## src/rtl/mem_port_arbiter_pkg.sv

```systemverilog
// Shared types for the unified instruction/data memory port arbiter.
//   arb_state_t : arbiter FSM state (idle arbitration, request phase, response wait)
//   arb_owner_t : which pipeline stage owns the transaction in flight
//   addr_t/data_t : default-width address and data words
package mem_port_arbiter_pkg;

  localparam int unsigned DefaultAddrW = 32;
  localparam int unsigned DefaultDataW = 32;

  typedef logic [DefaultAddrW-1:0] addr_t;
  typedef logic [DefaultDataW-1:0] data_t;

  typedef enum logic [1:0] {
    IDLE,
    REQ,
    WAIT
  } arb_state_t;

  typedef enum logic [1:0] {
    NONE,
    IF,
    D
  } arb_owner_t;

endpackage

```

## src/rtl/mem_port_arbiter.sv

```systemverilog
// Arbitrates one single-ported unified memory between the fetch stage (IF) and the
// memory stage (D), one transaction outstanding, req/gnt/rvalid handshake.
//   clk, reset                      : clock, synchronous active-low reset
//   if_req/if_addr/if_kill          : fetch request, address, redirect flush
//   if_rdata/if_valid/if_stall      : fetch data, completion pulse, stall
//   d_req/d_we/d_be/d_addr/d_wdata  : data access request
//   d_rdata/d_valid/d_stall         : load data, completion pulse, stall
//   mem_req/we/be/addr/wdata        : registered memory request
//   mem_gnt/mem_rvalid/mem_rdata    : memory accept, response, read data
//   err_timeout                     : sticky flag, transaction outstanding too long
module mem_port_arbiter
  import mem_port_arbiter_pkg::*;
#(
  parameter int unsigned ADDR_W   = DefaultAddrW,
  parameter int unsigned DATA_W   = DefaultDataW,
  parameter int unsigned MAX_WAIT = 4,
  parameter int unsigned TIMEOUT  = 64
) (
  input  logic                clk,
  input  logic                reset,
  input  logic                if_req,
  input  logic [ADDR_W-1:0]   if_addr,
  input  logic                if_kill,
  output logic [DATA_W-1:0]   if_rdata,
  output logic                if_valid,
  output logic                if_stall,
  input  logic                d_req,
  input  logic                d_we,
  input  logic [DATA_W/8-1:0] d_be,
  input  logic [ADDR_W-1:0]   d_addr,
  input  logic [DATA_W-1:0]   d_wdata,
  output logic [DATA_W-1:0]   d_rdata,
  output logic                d_valid,
  output logic                d_stall,
  output logic                mem_req,
  output logic                mem_we,
  output logic [DATA_W/8-1:0] mem_be,
  output logic [ADDR_W-1:0]   mem_addr,
  output logic [DATA_W-1:0]   mem_wdata,
  input  logic                mem_gnt,
  input  logic                mem_rvalid,
  input  logic [DATA_W-1:0]   mem_rdata,
  output logic                err_timeout
);

  localparam int unsigned BeW   = DATA_W / 8;
  localparam int unsigned WaitW = (MAX_WAIT > 0) ? $clog2(MAX_WAIT + 1) : 1;
  localparam int unsigned ToW   = (TIMEOUT > 0) ? $clog2(TIMEOUT + 1) : 1;
  localparam logic [WaitW-1:0] WaitMax = WaitW'(MAX_WAIT);
  localparam logic [ToW-1:0]   ToMax   = ToW'(TIMEOUT);

  arb_state_t          state_q, state_d;
  arb_owner_t          owner_q, owner_d;
  logic                drop_q, drop_d;
  logic [WaitW-1:0]    wait_cnt_q, wait_cnt_d;
  logic [ToW-1:0]      to_cnt_q, to_cnt_d;
  logic                err_q, err_d;
  logic                mem_req_q, mem_req_d;
  logic                mem_we_q, mem_we_d;
  logic [BeW-1:0]      mem_be_q, mem_be_d;
  logic [ADDR_W-1:0]   mem_addr_q, mem_addr_d;
  logic [DATA_W-1:0]   mem_wdata_q, mem_wdata_d;

  logic if_elig, both_elig, grant_if, grant_d;

  // A killed fetch is not eligible; fetch beats data only once it has lost MAX_WAIT times.
  assign if_elig   = if_req && !if_kill;
  assign both_elig = if_elig && d_req;
  assign grant_if  = (state_q == IDLE) && if_elig && (!d_req || (wait_cnt_q == WaitMax));
  assign grant_d   = (state_q == IDLE) && d_req && !grant_if;

  // State register.
  always_ff @(posedge clk) begin
    if (!reset) begin
      state_q     <= IDLE;
      owner_q     <= NONE;
      drop_q      <= 1'b0;
      wait_cnt_q  <= '0;
      to_cnt_q    <= '0;
      err_q       <= 1'b0;
      mem_req_q   <= 1'b0;
      mem_we_q    <= 1'b0;
      mem_be_q    <= '0;
      mem_addr_q  <= '0;
      mem_wdata_q <= '0;
    end else begin
      state_q     <= state_d;
      owner_q     <= owner_d;
      drop_q      <= drop_d;
      wait_cnt_q  <= wait_cnt_d;
      to_cnt_q    <= to_cnt_d;
      err_q       <= err_d;
      mem_req_q   <= mem_req_d;
      mem_we_q    <= mem_we_d;
      mem_be_q    <= mem_be_d;
      mem_addr_q  <= mem_addr_d;
      mem_wdata_q <= mem_wdata_d;
    end
  end

  // Next-state logic.
  always_comb begin
    state_d = state_q;
    unique case (state_q)
      IDLE:    if (grant_if || grant_d) state_d = REQ;
      REQ:     if (mem_gnt)             state_d = WAIT;
      WAIT:    if (mem_rvalid)          state_d = IDLE;
      default:                          state_d = IDLE;
    endcase
  end

  // Registered datapath and counter updates.
  always_comb begin
    owner_d     = owner_q;
    drop_d      = drop_q;
    wait_cnt_d  = wait_cnt_q;
    to_cnt_d    = to_cnt_q;
    mem_req_d   = mem_req_q;
    mem_we_d    = mem_we_q;
    mem_be_d    = mem_be_q;
    mem_addr_d  = mem_addr_q;
    mem_wdata_d = mem_wdata_q;

    if (grant_if) begin
      owner_d     = IF;
      mem_req_d   = 1'b1;
      mem_we_d    = 1'b0;
      mem_be_d    = '1;
      mem_addr_d  = if_addr;
      mem_wdata_d = '0;
    end else if (grant_d) begin
      owner_d     = D;
      mem_req_d   = 1'b1;
      mem_we_d    = d_we;
      mem_be_d    = d_we ? d_be : '1;
      mem_addr_d  = d_addr;
      mem_wdata_d = d_wdata;
    end

    if ((state_q == REQ) && mem_gnt) mem_req_d = 1'b0;

    // Only a contested loss by fetch counts toward starvation.
    if (grant_if) begin
      wait_cnt_d = '0;
    end else if (both_elig && grant_d && (wait_cnt_q != WaitMax)) begin
      wait_cnt_d = wait_cnt_q + 1'b1;
    end

    // The memory side still completes a killed fetch; only its result is discarded.
    if ((state_q != IDLE) && (owner_q == IF) && if_kill) drop_d = 1'b1;
    if ((state_q == WAIT) && mem_rvalid) begin
      drop_d  = 1'b0;
      owner_d = NONE;
    end

    if (state_q == IDLE) begin
      to_cnt_d = '0;
    end else if (to_cnt_q != ToMax) begin
      to_cnt_d = to_cnt_q + 1'b1;
    end
  end

  // Timeout flag is sticky; the FSM keeps waiting regardless.
  always_comb begin
    err_d = err_q;
    if ((TIMEOUT != 0) && (state_q != IDLE) && (to_cnt_q == ToMax)) err_d = 1'b1;
  end

  // Outputs.
  always_comb begin
    if_valid    = mem_rvalid && (state_q == WAIT) && (owner_q == IF) && !drop_q;
    d_valid     = mem_rvalid && (state_q == WAIT) && (owner_q == D);
    if_rdata    = mem_rdata;
    d_rdata     = mem_rdata;
    if_stall    = if_req && !if_valid && !if_kill;
    d_stall     = d_req && !d_valid;
    mem_req     = mem_req_q;
    mem_we      = mem_we_q;
    mem_be      = mem_be_q;
    mem_addr    = mem_addr_q;
    mem_wdata   = mem_wdata_q;
    err_timeout = err_q;
  end

endmodule
```

## config.mk

```make
export PLATFORM = asap7
export DESIGN_NAME = mem_port_arbiter
export DESIGN_NICKNAME = d
export VERILOG_FILES = /design/src/rtl/mem_port_arbiter_pkg.sv /design/src/rtl/mem_port_arbiter.sv
export SDC_FILE = /design/constraint.sdc
export NUM_CORES = 1
export LEC_CHECK = 0
export BUFFER_PORTS_ARGS = -buffer_cell BUFx2_ASAP7_75t_R
export CAP_MARGIN = 20
export CORE_MARGIN = 2
export CORE_UTILIZATION = 42
export CORNER = BC
export DETAILED_ROUTE_END_ITERATION = 10
export PLACE_DENSITY = 0.86
export RECOVER_POWER = 25
export SYNTH_ARGS = -nofsm -noshare
export SYNTH_HDL_FRONTEND = slang
export SYNTH_SLANG_ARGS = --single-unit
```

## constraint.sdc

```tcl
# times in ps, capacitances in fF
create_clock -name clk -period 175 [get_ports clk]
set_input_delay 8.75 -clock clk [delete_from_list [all_inputs] [get_ports clk]]
set_output_delay 8.75 -clock clk [all_outputs]
set_load 2 [all_outputs]
```

==> results.md, run 1 <==
* Status: finished with violations
* Failing checks: setup timing
* Setup violators final at 73
* Num Clock Sinks at 86
* Ys Warns at 1
* Routability cong. at 0.5945
* Min-Delay Path Depth at 5
* Multi-input logic area at ~29 um^2
* Core footprint at 150.2 um^2
* GRT Overall Usage at 8.279%
* Worst Max-Slew Pin Slew at 65.77 ps
* Final Hold Fails at 0
* Count of cell types in the netlist at 27
* Final Max Slew Viols at 0
* Post-synthesis sequential area ratio at 38.43%
* Psw at between 500 and 600 uW
* WL M4 at approximately 300 um
* DP HPWL at about 1.3 mm
* Fmax at 5073 MHz
* Hold crit path type: input port to register
* DRT iter0 DRCs at 218
* Drc violations at 0
* Post-synth top area share at 38.43%
* Synth Cell Area at 65.26 um^2
* Dpl cells at 747
* Clk slew on worst S/H paths at roughly 19 ps
* Min Tclk post-route at slightly below 200 ps
* CTS tree: built
* Layout area overhead at 38.29%
* First-pass GRT wire length at approximately 2.8 mm
* Die height at 16.47 um
* Cell taking the most area after synthesis: DFFHQNx1
* Max-cap violations at 0
* Worst skew pair latency at ~48 ps
* PortBufs at 182
* RSZ-0062 raised after global routing: true
* Sequential Area at 25.09 um^2
* Critical Path AT at 188 ps
* Yosys reg bits at 86
* Critical path fanouts, max at 3
* Reg2Reg Setup Slack at -16 ps
* Static Leak at 0.05868 uW
* Relative slew slack at 79.45%
* Initial core utilization at between 40% and 50%
* Most frequent cell after synthesis: BUFx2
* Top post-synthesis cells by count: 98 x BUFx2, 86 x DFFHQNx1, 86 x INVx1
* Largest cells by area after synthesis: DFFHQNx1 38%, OA211x2 12%, BUFx2 11%
* Worst Setup End Kind: output pin
* Sw Share at 28.10%
* R2R cell count at 7
* Most used DFF post-synth: DFFHQNx1
* Power density over the cells at 21180 nW/um^2
* Overflow after GRT at 0
* Routed wire length at ~2.0 mm
* Final period utilization at 112.6%
* Root Driver: BUFx4
* Pin count of the biggest net entering global routing at 34
* Mean Syn Cell Area at 0.1195 um^2
* Die area at between 200 and 300 um^2
* CP required at 166 ps
* WL M2 at 644 um
* Cells after Synth at 546
* Clock network fraction of total power at roughly 23%
* Seq pwr share at 44.6%
* Nets at 944
* Die Width at 16.47 um
* Post-DR vias/cell at 6.736
* Routed len/inst at 2.225 um
* TNS Setup at -647.5 ps
* Ant diodes at 0
* CP startpoint kind: register
* Drt first pass iters at 6
* Gate power share at 32.5%
* DR vias at 6042
* Vias in the first global route at 5411
* WL M3 at 896 um
* Fillers at 673
* Finished Layout Cells at 897
* Worst Skew at a little under 3 ps
* Row cnt at 45
* WHS at approximately 3.8 ps
* Total CTS buffers at 9
* Share of cells above drive strength 1 at 65.43%
* Final setup margin at -22.11 ps
* DRT antenna net count at 0
* Pint at 1374 uW
* VDD IR-drop max at 5831 uV
* Syn Nets at 686
* Ys async rst share at 0%
* Max clock buf depth at 2
* H-tree levels at 3
* Critical path class: register to output pin
* Ports at 279
==> through the flow <==
step / setup slack [ps] / total power [uW] / utilization [%] / cell area (um^2)
2_1_floorplan: -6.516 / 1253 / - / 65.27
5_1_grt: -30.46 / 1963 / 60.07 / 90.25
4_1_cts: -24.24 / 1865 / 58.30 / 87.60
3_3_place_gp: -1.716 / 1375 / 51.31 / 77.08
6_report: -22.11 / 1911 / 60.07 / 90.25
3_5_place_dp: -4.399 / 1379 / 51.31 / 77.08
==> power by group through the flow <==
stage	Sequential, uW	Clock (uW)	Combinational, uW
6_report	853	437	622
4_1_cts	853	441	570
2_1_floorplan	879	0	374
5_1_grt	855	463	645
3_5_place_dp	880	0	500
3_3_place_gp	879	0	496
==> area by class of cell <==
cell class,count,area share [%]
tap,90,2.908
clock inverter,1,0.08078
clock buffer,13,1.567
multi-input combinational,270,31.92
timing repair buffer,351,31.52
sequential,86,27.80
inverter,86,4.200
==> kinds of logic (layout without fill, tap and decap cells) <==
logic type      after synthesis  in the layout  synth area share, %
flops                        86             86                38.43
compound gates              126            126                23.70
xor+xnor                      4              4               0.9830
buf+inv                     190            451                17.52
simple gates                140            140                19.37
==> path summary, 6_finish.rpt <==
| check | endpoint | start |
|---|---|---|
| max reg2reg | mem_addr[2] | state_q[1] |
| min | wait_cnt_q[1] | d_req |
| max | if_stall | state_q[1] |
| min reg2reg | owner_q[1] | owner_q[1] |
==> placed cells by master (no fill, tap or decap), drive strengths merged, types with 6 or more instances in the layout <==
cell type	netlist	routed
AO21	6	6
OA21	11	11
DFFHQN	86	86
AND3	41	41
NAND2	7	7
OR3	6	6
AO221	32	32
OA211	68	68
INV	86	87
OR2	34	34
AND2	38	38
BUF	104	364
==> sequential cells by signal, summed over array words and instances (netlist names) <==
| name | count |
|---|---|
| mem_addr | 32 |
| mem_wdata | 32 |
| to_cnt_q | 7 |
| mem_be | 4 |
| wait_cnt_q | 3 |
| owner_q | 2 |
| state_q | 2 |
| drop_q | 1 |
| err_timeout | 1 |
| mem_req | 1 |
| mem_we | 1 |
==> routing by layer <==
| layer | vias up | global-route usage, % | share of wire [%] |
|---|---|---|---|
| M5 | 20 | 4.197 | 7.6 |
| M7 | - | 0 | 0 |
| M2 | 3018 | 16.23 | 32 |
| M3 | 513 | 15.59 | 45 |
| M4 | 199 | 4.652 | 15 |
| M6 | 0 | 0.1388 | 0.10 |
| M1 | 2292 | - | - |
==> worst max-delay path, cell delays in order, from the launching register on <==
cell and delay [ps]:
DFFHQNx2 46, BUFx6f 16, INVx3 5, AND3x1 20, AND4x1 27, NOR3x1 10
BUFx3 16
==> repair_timing <==
item	in CTS	in global routing
setup buffers	3	9
gates resized for setup	15	29
endpoints found under the setup margin	13	75
pin swaps	33	2
gates cloned	3	9
endpoints found under the hold margin	73	0
hold buffers	112	0
No activity file was read; power rests on OpenSTA's default activity.
==> inputs of run 2 (changes only) <==
--- a/config.mk
+++ b/config.mk
@@ -5,13 +5,13 @@
 export SDC_FILE = /design/constraint.sdc
 export NUM_CORES = 1
 export LEC_CHECK = 0
-export BUFFER_PORTS_ARGS = -buffer_cell BUFx2_ASAP7_75t_R
 export CAP_MARGIN = 20
 export CORE_MARGIN = 2
 export CORE_UTILIZATION = 42
 export CORNER = BC
 export DETAILED_ROUTE_END_ITERATION = 10
-export PLACE_DENSITY = 0.86
+export DONT_BUFFER_PORTS = 1
+export PLACE_DENSITY = 0.69
 export RECOVER_POWER = 25
 export SYNTH_ARGS = -nofsm -noshare
 export SYNTH_HDL_FRONTEND = slang
==> run 2 against run 1 <==
Against the previous run: the flow still finishes with violations (setup timing); hold slack better by 0.85 ps; non-clock buffer count is 77 lower; register-to-register slack worse by 6 ps; fmax is 0.36% higher; sequential share of layout area is 1.4 points higher; combinational power is 12% lower; total power is 7.3% higher; first-iteration DRC count is 6.0% higher; clock skew is 0.28 ps higher; largest cell class unchanged.
==> results.md, run 2 (same netlist as run 1, synthesis figures left out) <==
* Status: finished with violations (unchanged)
* Failing checks: setup timing (unchanged)
* GRT Overall Usage at 8.061% (was 8.279%)
* Max-cap violations at 0 (unchanged)
* Nets at 869 (was 944)
* Num Clock Sinks at 86 (unchanged)
* Overflow after GRT at 0 (unchanged)
* Routability cong. at 0.5853 (was 0.5945)
* H-tree levels at 3 (unchanged)
* Ports at 279 (unchanged)
* Relative slew slack at 54.93% (was 79.45%)
* Critical path fanouts, max at 8 (was 3)
* Ant diodes at 0 (unchanged)
* CTS tree: built (unchanged)
* Root Driver: BUFx4 (unchanged)
* Total power at 2051 uW (was 1911 uW)
* Total CTS buffers at 9 (unchanged)
* Drt first pass iters at 4 (was 6)
* Critical path class: register to register (was register to output pin)
* Clk slew on worst S/H paths at 21 ps (was 19 ps)
* CP startpoint kind: register (unchanged)
* Hold crit path type: input port to register (unchanged)
* Most common cell after layout, fill and taps aside: BUFx2 (unchanged)
* Post-DR vias/cell at 7.175 (was 6.736)
* VDD IR-drop max at 6265 uV (was 5831 uV)
* DRT iter0 DRCs at 231 (was 218)
* Row cnt at 45 (unchanged)
* DP HPWL at 1.273 mm (was 1.320 mm)
* Min-Delay Path Depth at 3 (was 5)
* Share of cells above drive strength 1 at 62.40% (was 65.43%)
* Min Tclk post-route at 196.4 ps (was 197.1 ps)
* DRT antenna net count at 0 (unchanged)
* Worst skew pair latency at 49 ps (was 48 ps)
* Worst Max-Slew Pin Slew at 144.2 ps (was 65.77 ps)
* Layout area overhead at 31.88% (was 38.29%)
* Vias in the first global route at 4927 (was 5411)
* First-pass GRT wire length at 2.711 mm (was 2.830 mm)
* Pin count of the biggest net entering global routing at 49 (was 34)
* Static Leak at 0.05642 uW (was 0.05868 uW)
* Fmax at 5092 MHz (was 5073 MHz)
* Final Hold Fails at 0 (unchanged)
* DR vias at 5912 (was 6042)
* PortBufs at 0 (was 182)
* Die height at 16.47 um (unchanged)
* R2R cell count at 6 (was 7)
* Critical Path AT at 237 ps (was 188 ps)
* Die area at 271.1 um^2 (unchanged)
* Fin area at 86.07 um^2 (was 90.25 um^2)
* Final setup margin at -21.40 ps (was -22.11 ps)
* Drc violations at 0 (unchanged)
* Power density over the cells at 23830 nW/um^2 (was 21180 nW/um^2)
* RSZ-0062 raised after global routing: true (unchanged)
* Worst Skew at 3.214 ps (was 2.933 ps)
* Max clock buf depth at 2 (unchanged)
* Final Util at 57.28% (was 60.07%)
* DP Area at 63.55 um^2 (was 77.08 um^2)
* Final Max Slew Viols at 0 (unchanged)
* Initial core utilization at 43.44% (unchanged)
* Routed len/inst at 2.542 um (was 2.225 um)
* Setup violators final at 74 (was 73)
* Most frequent cells in the layout: 226 x BUFx2, 85 x INVx1, 85 x DFFHQNx1, 68 x OA211x2, 39 x AND3x1 (was 293 x BUFx2, 85 x INVx1, 85 x DFFHQNx1, 68 x OA211x2, 40 x AND3x1)
* Worst Setup End Kind: register (was output pin)
* CP required at 216 ps (was 166 ps)
* Final period utilization at 112.2% (was 112.6%)
* Core footprint at 150.2 um^2 (unchanged)
* Routed wire length at 2.095 mm (was 1.996 mm)
* Die Width at 16.47 um (unchanged)
* WHS at 4.685 ps (was 3.833 ps)
run 2: cell types whose count changed in the layout (fill, tap and decap cells not counted), moves of 2 or more:
cell,previous run,this run
BUFx24,0,3
BUFx12f,2,0
AO31x2,1,3
BUFx3,29,15
BUFx2,293,226
BUFx6f,27,30
run 2: per-stage QoR:
stage | instances | setup TNS [ps] | setup WS (ps)
4_1_cts | 716 | -874.4 | -20.30
3_5_place_dp | 562 | -318.8 | -8.086
2_1_floorplan | 546 | -268.7 | -6.516
5_1_grt | 824 | -1493 | -27.00
3_3_place_gp | 562 | -175.9 | -4.186
6_report | 824 | -1029 | -21.40
run 2: cell type report:
type                       count  area, um^2
fill                         643       64.18
timing repair buffer         274       22.51
clock inverter                 4      0.3353
sequential                    86       25.09
tap                           90       2.624
multi-input combinational    272       29.47
clock buffer                  12       2.231
inverter                      86       3.805
run 2: worst max-delay path, stage by stage (launching register included):
cell and delay (ps):
DFFHQNx2 46, BUFx3 17, AND3x2 27, AO31x2 35, BUFx6f 20, AND3x1 19
AO221x1 19
run 2: timing repair:
item	in CTS	in global routing
hold endpoints to repair	81	69
setup buffers	4	0
pin swaps	8	4
cloned	14	2
hold buffers	120	106
resized for setup	37	14
endpoints found under the setup margin	67	78
run 2: final timing paths:
kind / startpoint / slack [ps] / end
min reg2reg: owner_q[1] / 46 / owner_q[1]
min: reset / 5 / mem_addr[2]
max reg2reg: state_q[1] / -21 / mem_addr[6]
max: state_q[1] / -21 / mem_addr[6]
run 2: power by group:
part	leakage, uW	internal (uW)	total, uW	switching, uW
logic	0.0401	293	550	256
registers	0.0140	830	851	21.4
clock network	0.00230	364	650	286
total	0.0564	1490	2050	563
run 2: per-layer routing:
| layer | wire (um) | vias up | track usage, % |
|---|---|---|---|
| M1 | - | 2150 | - |
| M2 | 608 | 2889 | 14.85 |
| M3 | 928 | 629 | 14.91 |
| M4 | 362 | 208 | 5.034 |
| M5 | 192 | 36 | 4.970 |
| M6 | 3 | 0 | 0.2544 |
| M7 | 0 | - | 0 |
==> inputs of run 3 (changes only) <==
--- a/config.mk
+++ b/config.mk
@@ -7,11 +7,13 @@
 export LEC_CHECK = 0
 export CAP_MARGIN = 20
 export CORE_MARGIN = 2
-export CORE_UTILIZATION = 42
+export CORE_UTILIZATION = 57
 export CORNER = BC
+export CTS_CLUSTER_SIZE = 25
 export DETAILED_ROUTE_END_ITERATION = 10
 export DONT_BUFFER_PORTS = 1
-export PLACE_DENSITY = 0.69
+export MAX_ROUTING_LAYER = M5
+export PLACE_DENSITY = 0.86
 export RECOVER_POWER = 25
 export SYNTH_ARGS = -nofsm -noshare
 export SYNTH_HDL_FRONTEND = slang
==> run 3 against run 2 <==
Against the previous run: the run still ends with setup timing unresolved; design area down 1.8%; clock power down 5.2%; combinational power down 4.2%; critical endpoint is now mem_addr[2]; largest cell class unchanged.
==> results.md, run 3 (same netlist as run 1, synthesis figures left out) <==
* PortBufs at 0 (unchanged)
* Drc violations at 0 (unchanged)
* Share of cells above drive strength 1 at 62.12% (was 62.40%)
* Die Width at 14.70 um (was 16.47 um)
* Final Hold Fails at 0 (unchanged)
* Most frequent cells in the layout: 224 x BUFx2, 85 x INVx1, 85 x DFFHQNx1, 68 x OA211x2 (was 226 x BUFx2, 85 x INVx1, 85 x DFFHQNx1, 68 x OA211x2, 39 x AND3x1)
* Most common cell after layout, fill and taps aside: BUFx2 (unchanged)
* WL M2 at 595 um (was 608 um)
* Initial core utilization at 58.26% (was 43.44%)
* Crit-path max cell delay at 46 ps (about the same)
* Max-cap violations at 0 (unchanged)
* VDD IR-drop max at 13410 uV (was 6265 uV)
* Min-Delay Path Depth at 4 (was 3)
* TNS Setup at -1255 ps (was -1029 ps)
* Total CTS buffers at 9 (unchanged)
* RSZ-0062 raised after global routing: true (unchanged)
* Failing checks: setup timing (unchanged)
* CP bufs+invs at 4 (was 2)
* Critical Path AT at 237 ps (about the same)
* Total power at 1996 uW (was 2051 uW)
* DP Area at 62.77 um^2 (was 63.55 um^2)
* CTS tree: built (unchanged)
* Worst Skew at 3.798 ps (was 3.214 ps)
* Static Leak at 0.05565 uW (was 0.05642 uW)
* WL M3 at 919 um (was 928 um)
* Hold crit path type: input port to register (unchanged)
* Vias in the first global route at 5075 (was 4927)
* Row cnt at 39 (was 45)
* Fillers at 425 (was 643)
* Nets at 861 (was 869)
* Status: finished with violations (unchanged)
* Fmax at 5080 MHz (was 5092 MHz)
* Fin area at 84.53 um^2 (was 86.07 um^2)
* Die height at 14.70 um (was 16.47 um)
* DP HPWL at 1.193 mm (was 1.273 mm)
* Ant diodes at 0 (unchanged)
* Post-DR vias/cell at 7.208 (was 7.175)
* Final period utilization at 112.5% (was 112.2%)
* Routability cong. at 0.6070 (was 0.5853)
* CP startpoint kind: register (unchanged)
* Final setup margin at -21.86 ps (was -21.40 ps)
* Worst skew pair latency at 49 ps (about the same)
* Crit. Startpoint: state_q[1] (unchanged)
* Root Driver: BUFx4 (unchanged)
* Min Tclk post-route at 196.9 ps (was 196.4 ps)
* R2R cell count at 8 (was 6)
* Final Util at 75.47% (was 57.28%)
* Dpl cells at 547 (was 562)
* Finished Layout Cells at 804 (was 824)
* Layout area overhead at 29.54% (was 31.88%)
* Setup violators final at 77 (was 74)
* Num Clock Sinks at 86 (unchanged)
* DRT antenna net count at 0 (unchanged)
* Hold_sp: if_req (was reset)
* Drt first pass iters at 4 (unchanged)
* H-tree levels at 3 (unchanged)
* DR vias at 5795 (was 5912)
* Critical path fanouts, max at 9 (was 8)
* Ports at 279 (unchanged)
* Worst Max-Slew Pin Slew at 137.8 ps (was 144.2 ps)
* Routed wire length at 2.066 mm (was 2.095 mm)
* Routed len/inst at 2.570 um (was 2.542 um)
* GRT Overall Usage at 12.85% (was 8.061%)
* Cell family with most CP delay: buffers and inverters (was compound AO/OA/AOI/OAI gates)
* DRT iter0 DRCs at 190 (was 231)
* Worst r2r src: state_q[1] (unchanged)
* Crit-path cells: BUFx3 > BUFx3 > NAND2x1 > OR3x2 > BUFx6f > NOR2x2 > BUFx6f > AO221x1 (was BUFx3 > AND3x2 > AO31x2 > BUFx6f > AND3x1 > AO221x1)
* Die area at 216.1 um^2 (was 271.1 um^2)
* Core footprint at 112.0 um^2 (was 150.2 um^2)
* CP required at 216 ps (about the same)
* First-pass GRT wire length at 2.672 mm (was 2.711 mm)
* Critical path class: register to register (unchanged)
* Worst R2R End: mem_addr[2] (was mem_addr[6])
* Final Max Slew Viols at 0 (unchanged)
* Overflow after GRT at 0 (unchanged)
* Clk slew on worst S/H paths at 22 ps (was 21 ps)
* Relative slew slack at 56.95% (was 54.93%)
* Pin count of the biggest net entering global routing at 48 (was 49)
* Power density over the cells at 23610 nW/um^2 (was 23830 nW/um^2)
* Worst Setup End Kind: register (unchanged)
* Critical-path cell with the highest stage delay: DFFHQNx2 (unchanged)
* Hold EP: wait_cnt_q[0] (was mem_addr[2])
* Max clock buf depth at 2 (unchanged)
* Reg2Reg Setup Slack at -22 ps (was -21 ps)
* WL M4 at 353 um (was 362 um)
-- run 3: area by class of cell --
type | count | area (um^2) | share of cell area (%)
sequential | 86 | 25.09 | 29.68
clock inverter | 2 | 0.1750 | 0.2070
timing repair buffer | 268 | 21.86 | 25.85
multi-input combinational | 270 | 29.12 | 34.44
inverter | 86 | 3.805 | 4.502
tap | 78 | 2.274 | 2.691
clock buffer | 14 | 2.216 | 2.622
-- run 3: tightest hold or removal path, delay by kind of cell --
family,cells,cell delay (ps)
buffers and inverters,1,11
XOR/XNOR,1,18
AND/OR/NAND/NOR,2,26
-- run 3: power by group --
group	leakage, uW	internal, uW	switching, uW
Clock	0.00209	341	275
Combinational	0.0396	278	250
Sequential	0.0140	830	23.0
Total	0.0556	1450	547
-- run 3: how the worst max path moves through the flow --
| stage | endpoint | slack, ps | cells past startpoint |
|---|---|---|---|
| 4_1_cts | if_stall | -20 | 5 |
| 3_5_place_dp | mem_addr[10] | -8 | 6 |
| 5_1_grt | mem_addr[2] | -27 | 8 |
| 6_report | mem_addr[2] | -22 | 8 |
| 2_1_floorplan | mem_addr[28] | -7 | 5 |
| 3_3_place_gp | mem_addr[17] | -5 | 6 |
-- run 3: per-stage QoR --
step | hold slack (ps) | setup slack (ps)
after floorplan | 18.16 | -6.516
after global placement | 17.57 | -5.126
after detailed placement | 17.57 | -7.810
after CTS | -17.99 | -20.37
after global routing | 0.06139 | -26.61
final | 2.044 | -21.86
-- run 3: metal layers --
metal	GRT usage, %	share of wire, %
M7	-	0
M6	-	0
M3	18.09	44
M2	18.23	29
M4	6.471	17
M5	6.190	9.5
-- run 3: timing repair --
item	4_1_cts	5_1_grt
setup buffers	5	3
cloned	7	3
hold buffers	117	107
hold endpoints to repair	81	72
pin swaps	15	5
endpoints found under the setup margin	63	78
gates resized for setup	27	20
